==> config.mk <==
export PLATFORM = asap7
export DESIGN_NAME = gate_test_sequencer
export DESIGN_NICKNAME = d
export VERILOG_FILES = /design/src/rtl/gate_test_sequencer.sv
export SDC_FILE = /design/constraint.sdc
export NUM_CORES = 1
export LEC_CHECK = 0
export BUFFER_PORTS_ARGS = -buffer_cell BUFx4_ASAP7_75t_R
export CAP_MARGIN = 0
export CORE_AREA = 1.2 1.2 9.8 6.6
export CORNER = TC
export DETAILED_ROUTE_END_ITERATION = 10
export DIE_AREA = 0 0 11 7.8
export PLACE_DENSITY = 0.78
export SYNTH_ARGS = -nofsm -noshare
export SYNTH_HDL_FRONTEND = slang
export SYNTH_SLANG_ARGS = --single-unit
==> constraint.sdc <==
# times in ps, capacitances in fF
create_clock -name clk -period 330 [get_ports clk]
set_clock_uncertainty 10 [all_clocks]
set_input_delay 33 -clock clk [delete_from_list [all_inputs] [get_ports clk]]
set_output_delay 33 -clock clk [all_outputs]
set_load 1 [all_outputs]
==> src/rtl/gate_test_sequencer.sv <==
// Self-test controller for the trainer-kit gate array: sweeps a/b through 00..11,
// lets each vector settle for DWELL cycles, then checks the seven gate outputs against a golden model.
module gate_test_sequencer #(
  parameter int DWELL = 4
) (
  input  logic       clk,
  input  logic       rst,
  input  logic       start,
  input  logic       step_mode,
  input  logic       step,
  input  logic [6:0] gate_in,
  output logic       a_drv,
  output logic       b_drv,
  output logic [1:0] idx,
  output logic       busy,
  output logic       done,
  output logic       pass,
  output logic [6:0] err_gates,
  output logic [3:0] fail_vec
);

  typedef enum logic [2:0] {
    S_IDLE   = 3'd0,
    S_APPLY  = 3'd1,
    S_SAMPLE = 3'd2,
    S_WAIT   = 3'd3,
    S_DONE   = 3'd4
  } state_t;

  localparam logic [7:0] L_LAST = 8'(DWELL - 1);

  // Expected gate outputs, bit order AND, OR, NOT_A, NAND, NOR, XOR, XNOR.
  function automatic logic [6:0] golden(input logic a, input logic b);
    golden = {~(a ^ b), a ^ b, ~(a | b), ~(a & b), ~a, a | b, a & b};
  endfunction

  state_t     r_state;
  state_t     w_state_nxt;
  logic [7:0] r_cnt;
  logic [7:0] w_cnt_nxt;
  logic [1:0] r_idx;
  logic [1:0] w_idx_nxt;
  logic [6:0] r_err;
  logic [6:0] w_err_nxt;
  logic [3:0] r_fv;
  logic [3:0] w_fv_nxt;
  logic       r_mode;
  logic       r_go;
  logic       r_a;
  logic       r_b;
  logic       r_busy;
  logic       r_done;
  logic       r_pass;
  logic [6:0] w_mism;
  logic       w_can_start;
  logic       w_capture;

  assign w_mism      = gate_in ^ golden(r_a, r_b);
  assign w_can_start = (r_state == S_IDLE) || (r_state == S_DONE);
  // A start is registered first so the sweep begins one cycle after the pulse.
  assign w_capture   = start && w_can_start && !r_go;

  assign a_drv     = r_a;
  assign b_drv     = r_b;
  assign idx       = r_idx;
  assign busy      = r_busy;
  assign done      = r_done;
  assign pass      = r_pass;
  assign err_gates = r_err;
  assign fail_vec  = r_fv;

  // Next-state and datapath update for the sweep controller.
  always_comb begin
    w_state_nxt = r_state;
    w_cnt_nxt   = r_cnt;
    w_idx_nxt   = r_idx;
    w_err_nxt   = r_err;
    w_fv_nxt    = r_fv;
    case (r_state)
      S_IDLE, S_DONE: begin
        if (r_go) begin
          w_state_nxt = S_APPLY;
          w_cnt_nxt   = 8'd0;
          w_idx_nxt   = 2'd0;
          w_err_nxt   = 7'd0;
          w_fv_nxt    = 4'd0;
        end else begin
          w_state_nxt = r_state;
        end
      end
      S_APPLY: begin
        if (r_cnt == L_LAST) begin
          w_state_nxt = S_SAMPLE;
          w_cnt_nxt   = 8'd0;
        end else begin
          w_cnt_nxt = r_cnt + 8'd1;
        end
      end
      S_SAMPLE: begin
        w_err_nxt = r_err | w_mism;
        w_fv_nxt  = r_fv | ({3'd0, |w_mism} << r_idx);
        if (r_idx == 2'd3) begin
          w_state_nxt = S_DONE;
        end else if (r_mode) begin
          w_state_nxt = S_WAIT;
        end else begin
          w_state_nxt = S_APPLY;
          w_idx_nxt   = r_idx + 2'd1;
          w_cnt_nxt   = 8'd0;
        end
      end
      S_WAIT: begin
        if (step) begin
          w_state_nxt = S_APPLY;
          w_idx_nxt   = r_idx + 2'd1;
          w_cnt_nxt   = 8'd0;
        end else begin
          w_state_nxt = S_WAIT;
        end
      end
      default: begin
        w_state_nxt = S_IDLE;
      end
    endcase
  end

  // State register plus registered outputs derived from the next state.
  always_ff @(posedge clk) begin
    if (rst) begin
      r_state <= S_IDLE;
      r_cnt   <= 8'd0;
      r_idx   <= 2'd0;
      r_err   <= 7'd0;
      r_fv    <= 4'd0;
      r_mode  <= 1'b0;
      r_go    <= 1'b0;
      r_a     <= 1'b0;
      r_b     <= 1'b0;
      r_busy  <= 1'b0;
      r_done  <= 1'b0;
      r_pass  <= 1'b0;
    end else begin
      r_state <= w_state_nxt;
      r_cnt   <= w_cnt_nxt;
      r_idx   <= w_idx_nxt;
      r_err   <= w_err_nxt;
      r_fv    <= w_fv_nxt;
      r_go    <= w_capture;
      if (w_capture) begin
        r_mode <= step_mode;
      end
      r_a    <= w_idx_nxt[1];
      r_b    <= w_idx_nxt[0];
      r_busy <= (w_state_nxt == S_APPLY) || (w_state_nxt == S_SAMPLE) || (w_state_nxt == S_WAIT);
      r_done <= (w_state_nxt == S_DONE);
      r_pass <= (w_state_nxt == S_DONE) && (w_err_nxt == 7'd0);
    end
  end

endmodule
Word level (Yosys, flattened, before mapping)
Index checks and enable logic that the tools add are counted.

word-level totals
  flip-flop bits (word level) = 31
  input bits = 12
  output and inout port bits = 18
  logic and storage cells = 75

operators by class
  add/subtract/negate cells = 2
  eq/ne operators = 14
  shift-type cells = 1
  multiplexer cells = 21
  bitwise gates (word level) = 10
  reduce and logical (&&, ||, !) cells = 15

operator list
  cell                                                                    number
  8-bit two-way mux                                                       5
  8-bit one-hot mux with 4 select lines                                   1
  7-bit one-hot mux with 2 select lines                                   1
  3-bit by 2-bit equality test with 1-bit output (second input constant)  4
  2-bit two-way mux                                                       6
  3-bit one-hot mux with 4 select lines                                   1
  3-bit two-way mux                                                       3
  8-bit by 1-bit adder with 8-bit output (second input constant)          1
  8-bit by 2-bit equality test with 1-bit output (second input constant)  1
  2-bit inequality test (second input constant)                           4
  4-bit one-hot mux with 2 select lines                                   1
  7-bit zero test                                                         1
  7-bit two-way mux                                                       1
  7-bit bitwise OR                                                        1
  7-bit OR reduction                                                      1
  7-bit bitwise XOR                                                       1
  3-bit by 1-bit equality test with 1-bit output (second input constant)  2
  3-bit equality test (second input constant)                             2
  2-bit one-hot mux with 3 select lines                                   1
  5-bit AND reduction                                                     1
  4-bit two-way mux                                                       1
  1-bit NOT                                                               4
  4-bit bitwise OR                                                        1
  4-bit nonzero test                                                      1
  13 further kinds                                                        17

Longest topological paths before layout
Gate-level depths: netlist (run 1).

  depth in word-level cells = 7
  gate-level depth with buffers = 7
  mapped depth without buffers = 6

Worst setup path before layout (run 1)
No wires, ideal clock.

  path type = register to register
  start point = register r_idx[0], in the netlist idx[0]
  end point = register r_pass, in the netlist pass
  setup time = 20.5 ps
  data arrival time = 253.5 ps
  data required time = 299.5 ps
  slack = 46.0 ps
  cell stages (with the launch flop) = 7
  buffers on the path = 1
  period minus slack after synthesis = 284.0 ps
  cells stage by stage = DFFHQNx1 -> BUFx6f -> XNOR2x2 -> XNOR2x2 -> OA22x2 -> AND4x1 -> AND5x2

between the ends
  longest elaborated chain between the ends = 5

ends and longest elaborated chain
  element                                RTL line  source
  start: declaration                     41        logic [1:0] r_idx;
  start signal: assignment               145       r_idx <= w_idx_nxt;
  2-bit equality test                    102       if (r_idx == 2'd3) begin
  3-bit two-way mux                      102
  3-bit one-hot mux with 4 select lines  79        case (r_state)
  3-bit equality test                    156       r_pass <= (w_state_nxt == S_DONE) && (w_err_nxt == 7'd0);
  1-bit logical AND                      156
  end signal: assignment                 156
  end: declaration                       53        logic r_pass;

Every way passes these cells.
A chain may end at the register's enable or synchronous reset.

Final worst setup path (run 1)
  start point = register r_state[1]
  end point = register r_cnt[7]

between the ends
  longest elaborated chain between the ends = 4
  elaborated cells between the ends (all ways) = 13
  those cells by class = eq/ne: 8; mux: 1; reduce/logical: 4

ends and longest elaborated chain
  element                                                                       RTL line  source
  start: declaration                                                            37        state_t r_state;
  start signal: assignment                                                      143       r_state <= w_state_nxt;
  3-bit equality test or 3-bit zero test (tied branches)                        79
  2-bit OR reduction                                                            79
  4-bit nonzero test (no source line) or 2-bit inequality test (tied branches)  --
  5-bit AND reduction (no source line)                                          --
  end signal: assignment                                                        144       r_cnt <= w_cnt_nxt;
  end: declaration                                                              39        logic [7:0] r_cnt;

Parallel ways exist; a longest one is shown, timed or not.

==> results.tsv, run 1 <==
stage	metric	value	unit
synthesis	yosys.area_share.adder	0	
finish	diodes	0	
synthesis	synth_ff_type	DFFHQNx1	
power_and_ir_drop	ir_worst_vdd	2.71	mV
finish	final_nets	231	
placement	placed_cells	250	
detailed_routing	drc_errors	0	
hold_path	holdCritStartpoint	start	
synthesis	syn_area	23.5	sq um
cts	clk_latency	53	ps
worst_setup_path	end_kind	flip-flop	
worst_setup_path	worstPathRequired	363	ps
sta	final_max_slew_viol_count	0	
cts	cts-root-buf	BUFx2	
detailed_routing	vias	1726	
placement	gp_congestion	0.565	
detailed_routing	top_layer	M5	
synthesis	synth_xor_xnor_area_share	0.0620	
detailed_routing	routed_wl	437	um
detailed_routing	vias_per_cell	6.74	
sta	post-route-min-period	301	ps
detailed_routing	wl_m3	179	um
die	fp-row-count	19	
placement	dp_hpwl	351	um
finish	drive_gt1_frac	0.427	
worst_setup_path	worst_path_max_delay_cell	DFFHQNx1	
cts	cts_tree	done	
synthesis	yosys.area_share.simple	0.259	
sta	worst_slack	29.2	ps
worst_setup_path	slowest_delay	90	ps
sta	hold_viol_final	0	
placement	port_buffers	29	
die	die_h	7.80	um
hold_path	min-delay-path-class	in2reg	
placement	pre_cts_slack	32.9	ps
detailed_routing	drtIter0Drc	44	
worst_setup_path	cp.arrival	334	ps
sta	rsz0062_at_grt	false	
synthesis	yosysUniqueCellTypes	35	
run_status	status	finished clean	
die	boundaryPins	30	
global_route	grt_pass1_wl	713	um
global_route	grt_overflow	0	
die	core	43.8	sq um
synthesis	synthArstFlopShare	0	
cts	cts_setup_buffers	0	
worst_setup_path	crit_start	r_state[1]	
sta	max_freq	3.32	GHz
die	start_util	0.537	
worst_setup_path	reg2reg_from	r_state[1]	
finish	stdcell_count	256	
worst_setup_path	start_kind	flip-flop	
worst_setup_path	timing.reg2reg.setup_slack	29	ps
cts	clockBufferDepth	2	
synthesis	synth_comb_area_leader	simple AND/OR/NAND/NOR gates	
sta	period_share	0.912	
sta	setup_viol	0	
sta	relSlewSlack	0.729	
synthesis	synth_cells	186	
flow_run	maxCapViolCount	0	
cts	htreeDepth	1	
cts	numCtsBuffers	3	
detailed_routing	first_pass_iters	2	
detailed_routing	ant_nets	0	
worst_setup_path	path_max_fanout	8	
power_and_ir_drop	p_per_area	6210	nW/um^2
sta	worst_slew_pin_slew	86.7	ps
synthesis	ys_seq_area_frac	0.347	
cts	clock-sinks	28	
synthesis	synth-seq-cells	28	
synthesis	syn_nets	198	
detailed_routing	routedWlPerCell	1.71	um
global_route	grt_pass1_vias	1586	
sta	fin_tns_setup	0	ps
cts	postCtsHoldBufs	1	
die	die_w	11	um
worst_setup_path	path_cells	INVx3, OR3x1, AO32x2, AO21x1, OAI21x1, AND3x2	
synthesis	ys_warn_count	1	
cts	cts_resized	0	
die	dieArea	85.8	sq um
finish	areaGrowthSynthToFinish	17.4	%
power_and_ir_drop	power_leakage	28.0	nW
global_route	grt_max_degree	17	
detailed_routing	drt-m2-wl	188	um
detailed_routing	dr_wl_m4	50	um
synthesis	synth_compound_area_frac	0.228	
global_route	grt_usage	0.0639	
cts	path_clk_slew	49	ps
worst_setup_path	critical_path_class	reg2reg	
synthesis	avgSynthCellArea	0.126	sq um
[area by class of cell]
class,instances,area [sq um]
Inverter,33,1.52
Multi-Input combinational cell,116,12.9
Clock inverter,1,0.0729
Fill cell,233,16.2
Tap cell,38,1.11
Clock buffer,3,0.219
Sequential cell,28,8.16
Timing Repair Buffer,37,3.63
[report_power, final]
group / internal (mW) / total, mW / switching, mW
clock network: 0.0108 / 0.0416 / 0.0308
logic: 0.0130 / 0.0256 / 0.0126
registers: 0.102 / 0.104 / 0.00224
total: 0.126 / 0.171 / 0.0456
[state kept, by name (all words and copies together), names as in the netlist]
register,flops
busy,1
err_gates,7
fail_vec,4
idx,2
pass,1
r_cnt,8
r_go,1
r_mode,1
r_state,3
[Yosys cell counts, types with 2 or more instances]
master / count / area share
INVx1: 29 / 0.054
DFFHQNx1: 28 / 0.35
AND3x1: 13 / 0.048
AND2x2: 12 / 0.045
AO21x1: 10 / 0.037
NOR2x1: 8 / 0.030
XNOR2x2: 8 / 0.055
OA211x2: 7 / 0.035
OR3x1: 7 / 0.026
AND4x1: 6 / 0.026
OAI21x1: 6 / 0.030
AO32x1: 5 / 0.025
BUFx2: 5 / 0.015
OA22x2: 5 / 0.031
NAND2x1: 4 / 0.015
OR2x2: 4 / 0.015
INVx2: 3 / 0.0074
OAI22x1: 3 / 0.019
AND2x4: 2 / 0.012
AND5x1: 2 / 0.0099
AO33x2: 2 / 0.012
BUFx6f: 2 / 0.012
OA21x2: 2 / 0.0087
OR4x1: 2 / 0.0087
[worst paths after layout]
check | depth (start not counted) | end
max | 6 | r_cnt[7]
min | 3 | r_go
max reg2reg | 6 | r_cnt[7]
min reg2reg | 2 | fail_vec[0]
[worst max-delay path: cells and delay by family, from the launching register on]
family | cells | cell delay (ps)
AOI/OAI and AO/OA | 3 | 99
and+or+nand+nor | 2 | 68
DFF | 1 | 90
buffers and inverters | 1 | 21
[stage by stage]
step	power, mW	instance area [sq um]	hold WS (ps)	util
2_1_floorplan	0.127	23.5	41.7	-
3_3_place_gp	0.134	27.2	52.6	0.621
3_5_place_dp	0.134	27.2	52.9	0.621
4_1_cts	0.172	27.5	0.577	0.629
5_1_grt	0.177	27.6	5.97	0.631
6_report	0.171	27.6	9.34	0.631
[routing by layer]
| layer | up-vias | track usage |
|---|---|---|
| M1 | 703 | - |
| M2 | 892 | 0.154 |
| M3 | 114 | 0.114 |
| M4 | 17 | 0.0235 |
| M5 | 0 | 0.0214 |
| M6 | 0 | 0 |
| M7 | - | 0 |
[placed cells by master (no fill, tap or decap), types with 6 or more instances in the layout]
master and instances:
AO21x1 10, AND3x1 13, DFFHQNx1 28, OAI21x1 6, INVx1 29, BUFx3 6, AND2x2 12, AND4x1 6
XNOR2x2 8, OR3x1 7, OA211x2 7, BUFx4 29, NOR2x1 8
[cells by family (layout without fill, tap and decap cells)]
group	after synthesis	count (layout)
compound gates	44	44
buf+inv	42	74
simple gates	63	63
xor+xnor	9	9
flops	28	28
Power figures use the tool's default switching activity.
==> inputs of run 2 (changes only) <==
--- a/config.mk
+++ b/config.mk
@@ -7,11 +7,12 @@
 export LEC_CHECK = 0
 export BUFFER_PORTS_ARGS = -buffer_cell BUFx4_ASAP7_75t_R
 export CAP_MARGIN = 0
-export CORE_AREA = 1.2 1.2 9.8 6.6
+export CORE_AREA = 1.2 1.2 10.1 6.8
 export CORNER = TC
 export DETAILED_ROUTE_END_ITERATION = 10
-export DIE_AREA = 0 0 11 7.8
-export PLACE_DENSITY = 0.78
+export DIE_AREA = 0 0 11.3 8
+export PLACE_DENSITY = 0.73
+export SLEW_MARGIN = 20
 export SYNTH_ARGS = -nofsm -noshare
 export SYNTH_HDL_FRONTEND = slang
 export SYNTH_SLANG_ARGS = --single-unit
==> run 2 against run 1 <==
Critical path depth stayed put; cell count stayed put; global-route usage is 0.58 points lower; first-iteration DRC count is 61% lower.
==> results.tsv, run 2 (synthesized netlist as in run 1, its figures left out) <==
stage	metric	value	unit
run_status	status	finished clean	
worst_setup_path	timing.reg2reg.setup_slack	28	ps
sta	post-route-min-period	302	ps
power_and_ir_drop	p_seq_frac	0.608	
flow_run	maxCapViolCount	0	
finish	multi_input_area	12.9	sq um
worst_setup_path	cp.arrival	339	ps
die	start_util	0.492	
sta	worst_slack	27.5	ps
cts	numCtsBuffers	3	
power_and_ir_drop	p_sw_frac	0.267	
detailed_routing	routed_wl	434	um
cts	path_clk_slew	49	ps
sta	final_max_slew_viol_count	0	
die	boundaryPins	30	
die	die_h	8	um
die	fp-row-count	20	
hold_path	worstHoldPathCells	3	
sta	period_share	0.917	
finish	largest_reg_flops	8	
placement	dp_hpwl	353	um
sta	relSlewSlack	0.724	
die	dieArea	90.4	sq um
power_and_ir_drop	clockPowerShare	0.244	
cts	htreeDepth	1	
placement	pre_cts_slack	27.0	ps
finish	seq_area	8.16	sq um
sta	fin_tns_setup	0	ps
global_route	grt_pass1_wl	702	um
worst_setup_path	slowest_delay	95	ps
hold_path	min_to	err_gates[6]	
global_route	grt_max_degree	17	
finish	mostFrequentLayoutCells	29 x INVx1, 29 x BUFx4, 28 x DFFHQNx1	
power_and_ir_drop	p_int	0.126	mW
detailed_routing	vias	1690	
sta	rsz0062_at_grt	false	
finish	diodes	0	
detailed_routing	drtIter0Drc	17	
finish	drive_gt1_frac	0.421	
worst_setup_path	worstPathRequired	367	ps
power_and_ir_drop	combPwrFrac	0.148	
cts	cts-root-buf	BUFx2	
cts	clockBufferDepth	2	
global_route	grt_overflow	0	
detailed_routing	drc_errors	0	
placement	gp_congestion	0.581	
cts	cts_setup_buffers	0	
hold_path	holdCritStartpoint	rst	
worst_setup_path	crit_buf_inv	0	
finish	regMostFlops	r_cnt	
global_route	grt_pass1_vias	1551	
worst_setup_path	path_max_fanout	9	
hold_path	min-delay-path-class	in2reg	
worst_setup_path	r2r_cells	6	
finish	final_nets	229	
power_and_ir_drop	switchingPower	0.0458	mW
cts	clk_latency	53	ps
worst_setup_path	end_kind	flip-flop	
worst_setup_path	r2r_end	r_cnt[7]	
power_and_ir_drop	p_per_area	6230	nW/um^2
global_route	grt_usage	0.0581	
finish	areaGrowthSynthToFinish	16.9	%
sta	setup_viol	0	
placement	port_buffers	29	
worst_setup_path	path_cells	NOR2x2, AO211x2, AO32x2, AO21x1, OAI21x1, AND3x2	
sta	max_freq	3.31	GHz
sta	hold_viol_final	0	
cts	cts_tree	done	
power_and_ir_drop	power_leakage	27.7	nW
sta	worst_slew_pin_slew	88.2	ps
power_and_ir_drop	ir_worst_vdd	2.05	mV
detailed_routing	ant_nets	0	
detailed_routing	routedWlPerCell	1.70	um
worst_setup_path	start_kind	flip-flop	
detailed_routing	first_pass_iters	4	
die	core	47.8	sq um
detailed_routing	vias_per_cell	6.60	
worst_setup_path	worst_path_max_delay_cell	DFFHQNx1	
worst_setup_path	critical_path_class	reg2reg	
cts	clock-sinks	28	
worst_setup_path	reg2reg_from	idx[0]	
worst_setup_path	crit_family	compound AO/OA/AOI/OAI gates	
die	die_w	11.3	um
finish	fillCellCount	234	
run 2: how the worst max path moves through the flow:
| stage | startpoint | endpoint | slack, ps | cells past startpoint |
|---|---|---|---|---|
| 3_5_place_dp | idx[0] | r_cnt[7] | 27 | 6 |
| 5_1_grt | idx[0] | r_cnt[7] | 19 | 6 |
| 2_1_floorplan | idx[0] | pass | 46 | 6 |
| 4_1_cts | idx[0] | r_cnt[7] | 28 | 6 |
| 6_report | idx[0] | r_cnt[7] | 28 | 6 |
| 3_3_place_gp | idx[0] | r_cnt[7] | 32 | 6 |
run 2: metrics by stage:
step	power [mW]	utilization	cell area [sq um]	hold WS (ps)	std cells
3_3_place_gp	0.134	0.567	27.1	52.8	251
3_5_place_dp	0.134	0.567	27.1	53.3	251
5_1_grt	0.176	0.575	27.5	2.25	256
4_1_cts	0.172	0.575	27.5	2.49	256
6_report	0.171	0.575	27.5	2.61	256
2_1_floorplan	0.127	-	23.5	41.7	186
run 2: area by class of cell:
| class | count | share of cell area |
|---|---|---|
| Multi-Input combinational cell | 116 | 0.469 |
| Sequential cell | 28 | 0.297 |
| Timing Repair Buffer | 35 | 0.126 |
| Inverter | 33 | 0.0551 |
| Tap cell | 40 | 0.0424 |
| Clock buffer | 3 | 0.00795 |
| Clock inverter | 1 | 0.00265 |
run 2: worst min-delay path, stage by stage:
cell and delay (ps):
BUFx2 13, BUFx4 28, NOR2x1 13
run 2: power groups by stage:
stage / logic (mW) / registers, mW / clock network (mW)
after floorplan: 0.0190 / 0.108 / 0
after CTS: 0.0253 / 0.104 / 0.0425
after global placement: 0.0248 / 0.109 / 0
final: 0.0253 / 0.104 / 0.0419
after detailed placement: 0.0250 / 0.109 / 0
after global routing: 0.0265 / 0.104 / 0.0451
run 2: routing by layer:
metal / part of all wire / global-route usage / wire, um / up-vias
M7: 0 / 0 / 0 / -
M6: 0 / 0 / 0 / 0
M5: 0.032 / 0.0146 / 14 / 0
M4: 0.10 / 0.0202 / 44 / 22
M3: 0.43 / 0.102 / 187 / 98
M2: 0.43 / 0.149 / 187 / 872
M1: - / - / - / 698
run 2: repair_timing:
item / in CTS / in global routing
hold buffers: 1 / 0
gates resized for setup: 0 / 0
endpoints found under the hold margin: 6 / 0
==> inputs of run 3 (changes only) <==
--- a/config.mk
+++ b/config.mk
@@ -11,6 +11,7 @@
 export CORNER = TC
 export DETAILED_ROUTE_END_ITERATION = 10
 export DIE_AREA = 0 0 11.3 8
+export MAX_ROUTING_LAYER = M5
 export PLACE_DENSITY = 0.73
 export SLEW_MARGIN = 20
 export SYNTH_ARGS = -nofsm -noshare
==> constraint.sdc (replaced) <==
# times in ps, capacitances in fF
create_clock -name clk -period 300 [get_ports clk]
set_clock_uncertainty 10 [all_clocks]
set_input_delay 30 -clock clk [delete_from_list [all_inputs] [get_ports clk]]
set_output_delay 30 -clock clk [all_outputs]
set_load 1 [all_outputs]
==> run 3 against run 2 <==
Non-clock buffer count up 7; sequential power up 9.6%; worst setup slack worse by 16 ps; first-iteration DRC count rose to 2.6 times the previous value; sequential cell count unchanged; critical path depth up 1; via count up 3.1%.
==> results.tsv, run 3 (synthesized netlist as in run 1, its figures left out) <==
stage	metric	value	unit
finish	regMostFlops	r_cnt	
worst_setup_path	critical_path_class	reg2reg	
cts	path_clk_slew	50	ps
cts	clockBufferDepth	2	
cts	clock-sinks	28	
global_route	grt_overflow	0	
power_and_ir_drop	switchingPower	0.0514	mW
die	die_h	8	um
global_route	grt_pass1_vias	1629	
global_route	grt_pass1_wl	774	um
sta	max_freq	3.47	GHz
worst_setup_path	start_kind	flip-flop	
cts	cts-root-buf	BUFx2	
cts	clk_latency	54	ps
detailed_routing	ant_nets	0	
power_and_ir_drop	p_sw_frac	0.270	
sta	relSlewSlack	0.784	
die	core	47.8	sq um
die	boundaryPins	30	
sta	final_max_slew_viol_count	0	
detailed_routing	drtIter0Drc	45	
detailed_routing	routed_wl	470	um
sta	worst_slack	12.0	ps
global_route	grt_usage	0.0855	
sta	rsz0062_at_grt	false	
sta	hold_viol_final	0	
finish	diodes	0	
detailed_routing	dr_wl_m4	43	um
global_route	grt_max_degree	17	
power_and_ir_drop	ir_worst_vdd	3.10	mV
finish	mostFrequentLayoutCells	29 x INVx1, 29 x BUFx4, 26 x DFFHQNx1	
worst_setup_path	worstPathRequired	336	ps
detailed_routing	drt-m2-wl	210	um
flow_run	maxCapViolCount	0	
placement	pre_cts_slack	8.13	ps
sta	fin_tns_setup	0	ps
finish	largest_reg_flops	8	
power_and_ir_drop	combPwrFrac	0.157	
power_and_ir_drop	clockPowerShare	0.244	
die	dieArea	90.4	sq um
sta	post-route-min-period	288	ps
cts	cts_tree	done	
detailed_routing	first_pass_iters	2	
cts	numCtsBuffers	3	
detailed_routing	routedWlPerCell	1.79	um
worst_setup_path	path_max_fanout	6	
finish	areaGrowthSynthToFinish	19.5	%
worst_setup_path	cp.arrival	324	ps
power_and_ir_drop	power_leakage	28.9	nW
finish	drive_gt1_frac	0.448	
placement	port_buffers	29	
power_and_ir_drop	p_per_area	6780	nW/um^2
worst_setup_path	end_kind	flip-flop	
cts	htreeDepth	1	
power_and_ir_drop	p_seq_frac	0.600	
sta	period_share	0.960	
die	die_w	11.3	um
detailed_routing	wl_m3	201	um
die	fp-row-count	20	
sta	setup_viol	0	
sta	worst_slew_pin_slew	69.1	ps
placement	gp_congestion	0.618	
finish	final_nets	236	
run_status	status	finished clean	
power_and_ir_drop	p_int	0.139	mW
detailed_routing	vias_per_cell	6.62	
hold_path	min-delay-path-class	in2reg	
placement	dp_hpwl	373	um
detailed_routing	drc_errors	0	
die	start_util	0.492	
detailed_routing	vias	1742	
## run 3: cell types whose count changed in the layout (fill, tap and decap cells not counted)
cell,change
DFFHQNx1,-2
BUFx3,+5
BUFx2,+2
DFFHQNx2,+2
## run 3: cell type report
type | count | area (sq um)
fillers | 262 | 19.7
well taps | 40 | 1.17
inverters | 33 | 1.52
flip-flops and latches | 28 | 8.19
repair buffers | 42 | 4.05
clock buffers | 3 | 0.219
multi-input cells | 116 | 12.9
clock inverters | 1 | 0.0729
## run 3: path summary, 6_finish.rpt
kind,from,cells after the start,slack (ps),to
worst max-delay path,idx[0],7,12,fail_vec[2]
worst max register to register,idx[0],7,12,fail_vec[2]
worst min register to register,fail_vec[1],2,52,fail_vec[1]
worst min-delay path,start,3,5,r_go
## run 3: metrics by stage
step	power, mW	hold WS [ps]	instances	util	area, sq um
after floorplan	0.140	38.7	186	-	23.5
after global placement	0.148	49.6	256	0.577	27.6
after detailed placement	0.148	50.5	256	0.577	27.6
after CTS	0.191	5.26	263	0.587	28.1
after global routing	0.196	2.09	263	0.588	28.1
final	0.191	5.32	263	0.588	28.1
## run 3: routing by layer
layer  GRT usage  vias up  share of wire
M1             -      713              -
M2         0.169      916           0.45
M3         0.112       94           0.43
M4        0.0234       19          0.091
M5        0.0183        0          0.032
M6             -        0              0
M7             -        -              0
## run 3: timing repair
action | CTS | global route
resized for setup | 0 | 2
hold endpoints to repair | 6 | 0
hold buffers | 3 | 0
setup buffers | 0 | 0
setup endpoints to repair | 0 | 1
## run 3: power groups by stage
stage,Clock [mW],Combinational [mW],Sequential [mW]
after floorplan,0,0.0209,0.119
after global placement,0,0.0286,0.119
after detailed placement,0,0.0289,0.119
after CTS,0.0474,0.0297,0.114
after global routing,0.0506,0.0313,0.115
final,0.0465,0.0299,0.114
## run 3: critical path: stages, from the launching register on
cell      delay [ps]
DFFHQNx1          86
BUFx3             35
INVx2             15
AND3x1            18
OA211x2           30
OR4x1             39
NAND2x1           21
AO32x1            28
